<file path="config.mk">
export PLATFORM = asap7
export DESIGN_NAME = spi_master_multi
export DESIGN_NICKNAME = d
export VERILOG_FILES = /design/src/rtl/spi_master_multi.sv
export SDC_FILE = /design/constraint.sdc
export NUM_CORES = 1
export LEC_CHECK = 0
export BUFFER_PORTS_ARGS = -buffer_cell BUFx4_ASAP7_75t_R
export CORE_MARGIN = 1
export CORE_UTILIZATION = 35
export CORNER = TC
export CTS_CLUSTER_SIZE = 30
export DETAILED_ROUTE_END_ITERATION = 10
export SLEW_MARGIN = 15
export SYNTH_ARGS = -nofsm -noshare
export SYNTH_HDL_FRONTEND = slang
export SYNTH_SLANG_ARGS = --single-unit
</file>
<file path="constraint.sdc">
# times in ps, capacitances in fF
create_clock -name clk_i -period 210 [get_ports clk_i]
set_input_delay 10.5 -clock clk_i [delete_from_list [all_inputs] [get_ports clk_i]]
set_output_delay 10.5 -clock clk_i [all_outputs]
set_load 2 [all_outputs]
</file>
<file path="src/rtl/spi_master_multi.sv">
// SPI master for up to NUM_SS slaves: programmable SCLK divider, per-transfer CPOL/CPHA, full-duplex capture.
// Define SPI_LOOPBACK_EN to feed the receive shifter from internal MOSI instead of the MISO pin.
module spi_master_multi #(
    parameter int DATA_W  = 8,
    parameter int NUM_SS  = 2,
    parameter int CLK_DIV = 4,
    parameter int SEL_W   = (NUM_SS > 1) ? $clog2(NUM_SS) : 1
) (
    input  logic              clk_i,
    input  logic              reset_ni,
    input  logic              send_i,
    input  logic [SEL_W-1:0]  slave_sel_i,
    input  logic              cpol_i,
    input  logic              cpha_i,
    input  logic [DATA_W-1:0] tx_data_i,
    input  logic              miso_i,
    output logic              sclk_o,
    output logic              mosi_o,
    output logic [NUM_SS-1:0] ss_n_o,
    output logic              busy_o,
    output logic [DATA_W-1:0] rx_data_o,
    output logic              rx_valid_o
);

    localparam int CNT_W  = (CLK_DIV > 1) ? $clog2(CLK_DIV) : 1;
    localparam int EDGE_W = $clog2(2 * DATA_W + 1);
    localparam logic [CNT_W-1:0]  CNT_LAST  = CNT_W'(CLK_DIV - 1);
    localparam logic [EDGE_W-1:0] EDGE_LAST = EDGE_W'(2 * DATA_W);

    typedef enum logic [1:0] {S_IDLE, S_LEAD, S_XFER, S_TRAIL} state_t;

    state_t              state_q;
    logic [CNT_W-1:0]    cnt_q;
    logic [EDGE_W-1:0]   edge_q;
    logic                cpol_q;
    logic                cpha_q;
    logic                sclk_q;
    logic                mosi_q;
    logic [NUM_SS-1:0]   ss_n_q;
    logic                busy_q;
    logic [DATA_W-1:0]   rx_data_q;
    logic                rx_valid_q;
    logic [DATA_W-1:0]   tx_q;
    logic [DATA_W-1:0]   rx_q;

    logic                tick_d;
    logic                accept_d;
    logic                edge_en_d;
    logic [EDGE_W-1:0]   edge_k_d;
    logic                shift_en_d;
    logic                sample_en_d;
    logic                sample_bit_d;
    logic [NUM_SS-1:0]   ss_sel_d;

    // Out-of-range selects decode to all-high, so the transfer still runs with no slave enabled.
    always_comb begin
        ss_sel_d = '1;
        for (int i = 0; i < NUM_SS; i++) begin
            if (int'(slave_sel_i) == i) ss_sel_d[i] = 1'b0;
        end
    end

    always_comb begin
        tick_d      = (cnt_q == CNT_LAST);
        accept_d    = (state_q == S_IDLE) && send_i;
        edge_en_d   = tick_d && ((state_q == S_LEAD) || (state_q == S_XFER));
        edge_k_d    = edge_q + EDGE_W'(1);
        // The final even edge of a CPHA=0 transfer must not shift, so MOSI holds the LSB through TRAIL.
        shift_en_d  = edge_en_d && (cpha_q ? edge_k_d[0] : (!edge_k_d[0] && (edge_k_d != EDGE_LAST)));
        sample_en_d = edge_en_d && (cpha_q ? !edge_k_d[0] : edge_k_d[0]);
`ifdef SPI_LOOPBACK_EN
        sample_bit_d = mosi_q;
`else
        sample_bit_d = miso_i;
`endif
    end

    // Shift registers carry only data; every transfer fully refills them, so they need no reset.
    always_ff @(posedge clk_i) begin
        if (accept_d) begin
            tx_q <= tx_data_i;
        end else if (shift_en_d) begin
            tx_q <= {tx_q[DATA_W-2:0], 1'b0};
        end
        if (sample_en_d) begin
            rx_q <= {rx_q[DATA_W-2:0], sample_bit_d};
        end
    end

    always_ff @(posedge clk_i) begin
        if (!reset_ni) begin
            state_q    <= S_IDLE;
            cnt_q      <= '0;
            edge_q     <= '0;
            cpol_q     <= 1'b0;
            cpha_q     <= 1'b0;
            sclk_q     <= 1'b0;
            mosi_q     <= 1'b0;
            ss_n_q     <= '1;
            busy_q     <= 1'b0;
            rx_data_q  <= '0;
            rx_valid_q <= 1'b0;
        end else begin
            rx_valid_q <= 1'b0;
            case (state_q)
                S_IDLE: begin
                    if (send_i) begin
                        cpol_q  <= cpol_i;
                        cpha_q  <= cpha_i;
                        sclk_q  <= cpol_i;
                        mosi_q  <= cpha_i ? 1'b0 : tx_data_i[DATA_W-1];
                        ss_n_q  <= ss_sel_d;
                        busy_q  <= 1'b1;
                        cnt_q   <= '0;
                        edge_q  <= '0;
                        state_q <= S_LEAD;
                    end
                end
                S_LEAD, S_XFER: begin
                    if (tick_d) begin
                        cnt_q  <= '0;
                        sclk_q <= ~sclk_q;
                        edge_q <= edge_k_d;
                        if (shift_en_d) begin
                            mosi_q <= cpha_q ? tx_q[DATA_W-1] : tx_q[DATA_W-2];
                        end
                        state_q <= (edge_k_d == EDGE_LAST) ? S_TRAIL : S_XFER;
                    end else begin
                        cnt_q <= cnt_q + CNT_W'(1);
                    end
                end
                S_TRAIL: begin
                    if (tick_d) begin
                        cnt_q      <= '0;
                        ss_n_q     <= '1;
                        busy_q     <= 1'b0;
                        rx_valid_q <= 1'b1;
                        rx_data_q  <= rx_q;
                        state_q    <= S_IDLE;
                    end else begin
                        cnt_q <= cnt_q + CNT_W'(1);
                    end
                end
                default: state_q <= S_IDLE;
            endcase
        end
    end

    assign sclk_o     = sclk_q;
    assign mosi_o     = mosi_q;
    assign ss_n_o     = ss_n_q;
    assign busy_o     = busy_q;
    assign rx_data_o  = rx_data_q;
    assign rx_valid_o = rx_valid_q;

endmodule
</file>
==> flow_summary_export.csv, run 1 <==
group,metric,value,unit
hold_path,hold_depth,4,
synth,netlist_area,28.1,um2
floorplan,die_x,11.0,um
worst_setup_path,path_cells,"XOR2x2 > AND2x4 > AND3x4 > BUFx12f > NAND2x1 > OA21x2",
sta,period_share,111,%
grt,grt_pass1_vias,2059,
sta,clock_skew,4.58,ps
clock_tree,insertion_delay,55,ps
sta,rsz0062_at_grt,"true",
power,p_int,402,uW
power,p_seq_share,47.7,%
floorplan,die_h,11.0,um
sta,finalSetupViolations,36,
floorplan,num_rows,32,
worst_setup_path,start_kind,"flop",
synth,async_reset_ff_share,0,%
detailed_routing,drcViolationCount,0,
synth,ys.flop_type,"DFFHQNx1",
final_layout,antennaDiodeCount,0,
final_layout,nNetsFinal,314,
hold_path,worstHoldPathType,"in -> reg",
detailed_routing,drtAntennaViolNets,0,
detailed_routing,drt-pass1-iter-count,4,
power,swShare,25.1,%
synth,ys_ff_latch,40,
place,place.gp.congestion,0.544,
detailed_routing,vias_per_cell,5.75,
floorplan,die-area,120,um2
synth,syn-num-nets,234,
detailed_routing,finalWirelength,510,um
clock_tree,cts_max_level,2,
detailed_routing,wire_per_inst,1.40,um
worst_setup_path,worstPathArrival,276,ps
synth,avgSynthCellArea,0.128,um2
grt,grt_pass1_wl,861,um
grt,overflow,0,
synth,syn_inst,219,
synth,synth-seq-area-share,41.5,%
detailed_routing,drtIter0Drc,34,
sta,slew_violations,0,
power,ir_drop,0.00468,V
synth,ys_top_cells_by_count,"DFFHQNx1, INVx1, NAND2x1",
clock_tree,root_buffer,"BUFx2",
worst_setup_path,cp_max_fo,7,
flow_run,drv_cap,0,
clock_tree,cts_buffers,5,
worst_setup_path,slowest_stage,"DFFHQNx1",
worst_setup_path,crit_buf_inv,1,
place,dpl.cell_count,329,
power,powerDensity,13800,nW/um2
clock_tree,clock_sinks,40,
final_layout,stdcell_count,364,
worst_setup_path,cp_num_cells,6,
grt,groute.usage.overall,5.38,%
final_layout,synthToLayoutAreaGrowth,39.0,%
power,p_leak,0.0420,uW
sta,relSlewSlack,84.2,%
place,hpwlAfterDp,364,um
sta,fin_crit,232,ps
grt,grt_max_degree,23,
synth,ys_types,31,
floorplan,core-area,77.0,um2
final_layout,drive_gt1_share,53.7,%
detailed_routing,via_count,2093,
floorplan,boundaryPins,29,
synth,yosysWarnings,1,
floorplan,start_util,36.5,%
worst_setup_path,worstPathRequired,254,ps
sta,setup_slack,-22.1,ps
status,status,"finished, violations left",
power,power_switching,135,uW
worst_setup_path,r2r_cells,6,
place,io_buffers,28,
sta,tightestPinTransition,50.6,ps
sta,fmax,4310,MHz
synth,synthTopCellsByArea,"DFFHQNx1, OA21x2, NAND2x1, INVx1, OA211x2",
clock_tree,clkTransAtPathRegs,38,ps
worst_setup_path,crit_family,"flip-flops",
final_layout,fill_cells,405,
sta,holdWs,6.72,ps
worst_setup_path,crit_type,"reg -> reg",
synth,yosys.area.top_type,"DFFHQNx1",
power,clkPwrFrac,32.2,%
power,p_comb_share,20.2,%
sta,hold_viol,0,
status,violations,"negative setup slack",
worst_setup_path,endpoint_kind,"flop",
worst_setup_path,rrSetupSlack,-22,ps
clock_tree,ctsLongestPathBuffers,2,
synth,synth.top_cell.area_share,41.5,%
worst_setup_path,cp_slowest_stage_delay,70,ps
clock_tree,cts_tree,"built",
-- through the flow --
stage / setup slack, ps / area [um2] / setup TNS [ps] / utilization, % / total power, uW
after floorplan: -18.6 / 28.3 / -248 / - / 332
after global placement: -18.8 / 34.5 / -409 / 44.9 / 358
after detailed placement: -20.1 / 34.5 / -450 / 44.9 / 358
after CTS: -21.2 / 38.4 / -527 / 49.9 / 535
after global routing: -25.4 / 39.1 / -748 / 50.7 / 551
final: -22.1 / 39.1 / -581 / 50.7 / 538
-- timing repair --
item,4_1_cts,5_1_grt
hold buffers,21,0
pin swaps,14,12
setup buffers,3,1
endpoints found under the setup margin,36,38
gates cloned,2,0
endpoints found under the hold margin,16,0
resized for setup,13,10
-- cell type report --
| type | count | area (um2) | share of cell area [%] |
|---|---|---|---|
| inverters | 40 | 1.76 | 4.52 |
| multi-input cells | 127 | 14.3 | 36.5 |
| clock buffers | 7 | 1.01 | 2.58 |
| repair buffers | 85 | 8.41 | 21.5 |
| clock inverters | 1 | 0.0729 | 0.187 |
| well taps | 64 | 1.87 | 4.78 |
| flip-flops and latches | 40 | 11.7 | 29.9 |
-- cell families after synthesis --
group / after synthesis / share of synthesized area, %
AOI/OAI and AO/OA: 68 / 27.4
xor gates and xnor gates: 3 / 1.71
DFF: 40 / 41.5
buffers and inverters: 53 / 11.3
and+or+nand+nor: 55 / 18.2
-- worst min-delay path, stage by stage --
cell and delay (ps):
BUFx2 13, BUFx4 28, OR3x1 19, AOI21x1 9
-- state kept, by name (all words and copies together), names as in the netlist --
signal,cells
mosi_o,1
ss_n_o,2
rx_valid_o,1
cnt_q,2
sclk_o,1
rx_data_o,8
tx_q,8
rx_q,8
cpha_q,1
state_q,2
edge_q,5
busy_o,1
-- power groups by stage --
stage               clock network [uW]  logic, uW  registers [uW]
detailed placement                   0       92.4             266
global route                       181        114             257
global placement                     0       92.4             266
finish                             173        108             256
CTS                                176        104             256
floorplan                            0       67.0             265
-- per-layer routing --
layer / part of all wire (%) / track usage (%) / wire (um)
M2: 43 / 11.8 / 219
M3: 47 / 10.7 / 238
M4: 7.1 / 2.06 / 36
M5: 2.9 / 1.62 / 15
M6: 0 / 0 / 0
M7: 0 / 0 / 0
-- path summary, 6_finish.rpt --
check                           startpoint        to
worst max-delay path            state_q[0]   rx_q[4]
worst min-delay path                send_i  cnt_q[0]
worst max register to register  state_q[0]   rx_q[4]
worst min register to register     rx_q[3]   rx_q[4]
-- placed cells by master (no fill, tap or decap), types with 4 or more instances in the layout --
master | synthesis | layout
DFFHQNx1 | 40 | 40
INVx1 | 40 | 39
BUFx4 | 0 | 28
BUFx2 | 5 | 26
BUFx3 | 4 | 25
OA21x2 | 19 | 19
NAND2x1 | 22 | 16
OA211x2 | 15 | 15
AO21x1 | 12 | 11
BUFx6f | 3 | 9
NOR2x1 | 9 | 7
NAND2x2 | 1 | 7
OAI21x1 | 4 | 5
AO33x2 | 5 | 5
OAI22x1 | 5 | 5
OR2x2 | 5 | 4
AND3x1 | 6 | 4
Power figures use the tool's default switching activity.
==> inputs of run 2 (changes only) <==
--- a/config.mk
+++ b/config.mk
@@ -11,6 +11,7 @@
 export CORNER = TC
 export CTS_CLUSTER_SIZE = 30
 export DETAILED_ROUTE_END_ITERATION = 10
+export SETUP_SLACK_MARGIN = 50.0
 export SLEW_MARGIN = 15
 export SYNTH_ARGS = -nofsm -noshare
 export SYNTH_HDL_FRONTEND = slang
==> flow_summary_export.csv, run 2 (same netlist as run 1, synthesis figures left out) <==
group,metric,value,unit
sta,clock_skew,5.41,ps
power,powerDensity,12600,nW/um2
final_layout,stdcell_count,395,
detailed_routing,vias_per_cell,5.54,
floorplan,num_rows,32,
floorplan,start_util,36.5,%
sta,setup_slack,-17.5,ps
detailed_routing,dr_wl_m3,259,um
detailed_routing,drcViolationCount,0,
worst_setup_path,endpoint_kind,"flop",
worst_setup_path,start_kind,"flop",
grt,groute.usage.overall,5.88,%
sta,rsz0062_at_grt,"true",
place,io_buffers,28,
worst_setup_path,worstPathRequired,256,ps
final_layout,final_cell_mix,"BUFx3, DFFHQNx1, INVx1",
sta,fin_crit,228,ps
final_layout,antennaDiodeCount,0,
sta,slew_violations,0,
status,status,"finished, violations left",
grt,grt_pass1_vias,2122,
final_layout,drive_gt1_share,57.7,%
detailed_routing,via_count,2188,
place,hpwlAfterDp,358,um
detailed_routing,wire_per_inst,1.36,um
detailed_routing,top_layer_used,"M5",
sta,period_share,108,%
sta,tightestPinTransition,56.5,ps
status,violations,"negative setup slack",
place,place_area,35.0,um2
power,finalPower,531,uW
clock_tree,ctsLongestPathBuffers,2,
detailed_routing,wl_m4,33,um
detailed_routing,finalWirelength,537,um
clock_tree,root_buffer,"BUFx2",
detailed_routing,drtIter0Drc,31,
clock_tree,clkTransAtPathRegs,40,ps
worst_setup_path,rrSetupSlack,-18,ps
clock_tree,insertion_delay,56,ps
sta,hold_viol,0,
grt,grt_pass1_wl,938,um
place,place.gp.congestion,0.545,
sta,relSlewSlack,82.3,%
worst_setup_path,crit_type,"reg -> reg",
clock_tree,cts_max_level,2,
floorplan,core-area,77.0,um2
floorplan,die-area,120,um2
floorplan,die_x,11.0,um
grt,grt_max_degree,18,
clock_tree,cts_buffers,5,
final_layout,synthToLayoutAreaGrowth,49.5,%
detailed_routing,drt-m2-wl,227,um
place,dpl.cell_count,332,
floorplan,die_h,11.0,um
power,p_leak,0.0490,uW
clock_tree,cts_tree,"built",
sta,finalSetupViolations,37,
final_layout,design_area,42.0,um2
clock_tree,clock_sinks,40,
power,ir_drop,0.00449,V
floorplan,boundaryPins,29,
flow_run,drv_cap,0,
final_layout,nNetsFinal,345,
grt,overflow,0,
final_layout,layout_commonest_cell,"BUFx3",
sta,fmax,4400,MHz
worst_setup_path,worstPathArrival,273,ps
final_layout,utilization,54.6,%
detailed_routing,drt-pass1-iter-count,3,
detailed_routing,drtAntennaViolNets,0,
hold_path,worstHoldPathType,"in -> reg",
worst_setup_path,cp_max_fo,7,
-- run 2: where the power goes --
group	total [uW]	switching, uW	internal [uW]
registers	255	9.14	246
clock network	161	84.1	76.9
logic	114	47.5	67.0
total	531	141	390
-- run 2: worst paths after layout --
| path | startpoint | depth (start not counted) | to |
|---|---|---|---|
| hold / removal | send_i | 4 | cnt_q[0] |
| hold reg to reg | rx_q[3] | 2 | rx_q[4] |
| setup reg to reg | state_q[0] | 6 | rx_q[5] |
| setup / recovery | state_q[0] | 6 | rx_q[5] |
-- run 2: area by class of cell --
type | instances | area [um2]
flip-flops and latches | 40 | 11.7
fillers | 420 | 35.0
clock buffers | 6 | 0.802
repair buffers | 117 | 11.6
inverters | 40 | 1.76
multi-input cells | 126 | 14.1
clock inverters | 2 | 0.190
well taps | 64 | 1.87
-- run 2: timing repair --
item                                    in CTS  in global routing
hold buffers                                20                  1
setup buffers                               24                  8
endpoints found under the setup margin      54                 53
cloned                                       2                  0
pin swaps                                   30                 16
hold endpoints to repair                    18                  2
gates resized for setup                     37                  3
-- run 2: through the flow --
stage | setup slack (ps) | TNS, ps | hold WS, ps
CTS | -18.3 | -424 | 1.90
global route | -21.3 | -642 | 1.36
floorplan | -18.6 | -249 | 14.2
finish | -17.5 | -437 | 4.66
detailed placement | -18.3 | -431 | 40.2
global placement | -16.1 | -385 | 40.2
-- run 2: worst max-delay path, stage by stage, from the launching register on --
cell,delay (ps)
DFFHQNx1,66
XOR2x2,40
AND2x4,27
AND3x4,29
BUFx12f,22
NAND2x1,10
OA21x2,22
-- run 2: per-layer routing --
metal	track usage (%)	vias to the layer above
M7	0	-
M6	0	0
M5	1.83	0
M4	1.96	19
M3	11.4	79
M2	13.5	1139
M1	-	951
==> inputs of run 3 (changes only) <==
--- a/config.mk
+++ b/config.mk
@@ -5,12 +5,12 @@
 export SDC_FILE = /design/constraint.sdc
 export NUM_CORES = 1
 export LEC_CHECK = 0
-export BUFFER_PORTS_ARGS = -buffer_cell BUFx4_ASAP7_75t_R
 export CORE_MARGIN = 1
 export CORE_UTILIZATION = 35
 export CORNER = TC
 export CTS_CLUSTER_SIZE = 30
 export DETAILED_ROUTE_END_ITERATION = 10
+export DONT_BUFFER_PORTS = 1
 export SETUP_SLACK_MARGIN = 50.0
 export SLEW_MARGIN = 15
 export SYNTH_ARGS = -nofsm -noshare
==> flow_summary_export.csv, run 3 (same netlist as run 1, synthesis figures left out) <==
group,metric,value,unit
clock_tree,ctsHoldBuffers,35,
hold_path,worstHoldPathType,"in -> reg",
sta,tightestPinTransition,55.0,ps
worst_setup_path,cp_slowest_stage_delay,62,ps
place,place_area,31.9,um2
worst_setup_path,cp_max_fo,7,
sta,slew_violations,0,
floorplan,core-area,77.0,um2
detailed_routing,drt-pass1-iter-count,3,
worst_setup_path,timing.rr.start,"state_q[1]",
detailed_routing,drtIter0Drc,51,
final_layout,nNetsFinal,317,
hold_path,hold_depth,1,
final_layout,utilization,50.2,%
detailed_routing,drtAntennaViolNets,0,
detailed_routing,wire_per_inst,1.44,um
worst_setup_path,crit_type,"reg -> reg",
clock_tree,cts_max_level,2,
worst_setup_path,worstPathRequired,252,ps
status,status,"finished, violations left",
floorplan,start_util,36.5,%
sta,clock_skew,5.66,ps
detailed_routing,via_count,2136,
final_layout,layout_commonest_cell,"BUFx2",
power,p_leak,0.0415,uW
detailed_routing,dr_wl_m3,258,um
power,ir_drop,0.00334,V
place,place.gp.congestion,0.537,
worst_setup_path,r2r_cells,6,
detailed_routing,drt-m2-wl,211,um
power,powerDensity,13200,nW/um2
status,violations,"negative hold slack, negative setup slack",
clock_tree,cts_tree,"built",
clock_tree,insertion_delay,54,ps
worst_setup_path,cp_num_cells,6,
grt,groute.usage.overall,5.49,%
sta,hold_viol,21,
detailed_routing,wl_m4,39,um
sta,setup_slack,-17.7,ps
sta,fin_crit,228,ps
grt,grt_pass1_wl,873,um
clock_tree,cts_buffers,5,
detailed_routing,drcViolationCount,0,
clock_tree,clock_sinks,40,
hold_path,hold_path_end,"ss_n_o[0]",
place,hpwlAfterDp,361,um
worst_setup_path,slowest_stage,"DFFHQNx1",
place,io_buffers,0,
sta,relSlewSlack,82.8,%
sta,period_share,108,%
clock_tree,ctsLongestPathBuffers,2,
grt,grt_max_degree,24,
worst_setup_path,rrSetupSlack,-18,ps
floorplan,die_h,11.0,um
sta,holdWs,-57.0,ps
floorplan,num_rows,32,
final_layout,design_area,38.7,um2
worst_setup_path,crit_buf_inv,1,
worst_setup_path,start_kind,"flop",
sta,finalSetupViolations,37,
clock_tree,clkTransAtPathRegs,39,ps
grt,overflow,0,
grt,grt_pass1_vias,1942,
floorplan,die_x,11.0,um
final_layout,antennaDiodeCount,0,
worst_setup_path,path_cells,"XOR2x2 > AND2x4 > AND3x4 > BUFx12f > NAND2x1 > OA21x2",
detailed_routing,vias_per_cell,5.82,
sta,fmax,4390,MHz
worst_setup_path,worst_r2r_endpoint,"rx_q[2]",
worst_setup_path,crit_family,"simple AND/OR/NAND/NOR gates",
floorplan,boundaryPins,29,
worst_setup_path,endpoint_kind,"flop",
worst_setup_path,worstPathArrival,270,ps
flow_run,drv_cap,0,
sta,rsz0062_at_grt,"true",
detailed_routing,finalWirelength,528,um
clock_tree,root_buffer,"BUFx2",
floorplan,die-area,120,um2
hold_path,min_from,"reset_ni",
final_layout,drive_gt1_share,55.1,%
final_layout,synthToLayoutAreaGrowth,37.5,%
final_layout,final_cell_mix,"BUFx2, DFFHQNx1, INVx1",
run 3: repair_timing:
| item | CTS | global route |
|---|---|---|
| pin swaps | 29 | 16 |
| setup endpoints to repair | 40 | 40 |
| endpoints found under the hold margin | 33 | 21 |
| resized for setup | 22 | 4 |
| setup buffers | 12 | 7 |
| gates cloned | 3 | 1 |
run 3: where the power goes:
group | leakage [uW] | switching, uW | internal (uW) | total [uW]
sequential | 0.00889 | 9.65 | 246 | 256
combinational | 0.0316 | 44.5 | 60.8 | 105
clock | 0.00109 | 74.7 | 72.6 | 147
run 3: final cells by class:
type                       instances  area, um2
fill                             397       38.3
multi-input combinational        127       14.3
sequential                        40       11.7
timing repair buffer              88       8.16
tap                               64       1.87
inverter                          40       1.76
clock buffer                       8      0.889
run 3: worst max path at each step:
stage                          start      endpoint  slack, ps
after floorplan             cnt_q[0]       rx_q[2]        -19
after global placement    state_q[0]  rx_data_o[0]        -16
after detailed placement  state_q[0]  rx_data_o[0]        -18
after CTS                 state_q[0]  rx_data_o[0]        -16
after global routing      state_q[0]       rx_q[2]        -23
final                     state_q[1]       rx_q[2]        -18
run 3: per-stage QoR:
step           std cells  total power, uW  TNS, ps  setup slack (ps)
3_5_place_dp         301              344     -403             -18.0
3_3_place_gp         301              343     -341             -15.9
2_1_floorplan        219              332     -249             -18.6
4_1_cts              359              505     -371             -16.1
6_report             367              508     -435             -17.7
5_1_grt              367              523     -637             -22.6
run 3: layer usage:
metal	share of wire, %	GRT usage (%)	vias up
M3	49	10.6	90
M2	40	12.4	1131
M1	-	-	896
M4	7.4	1.99	19
M7	0	0	-
M5	3.6	1.76	0
M6	0	0	0
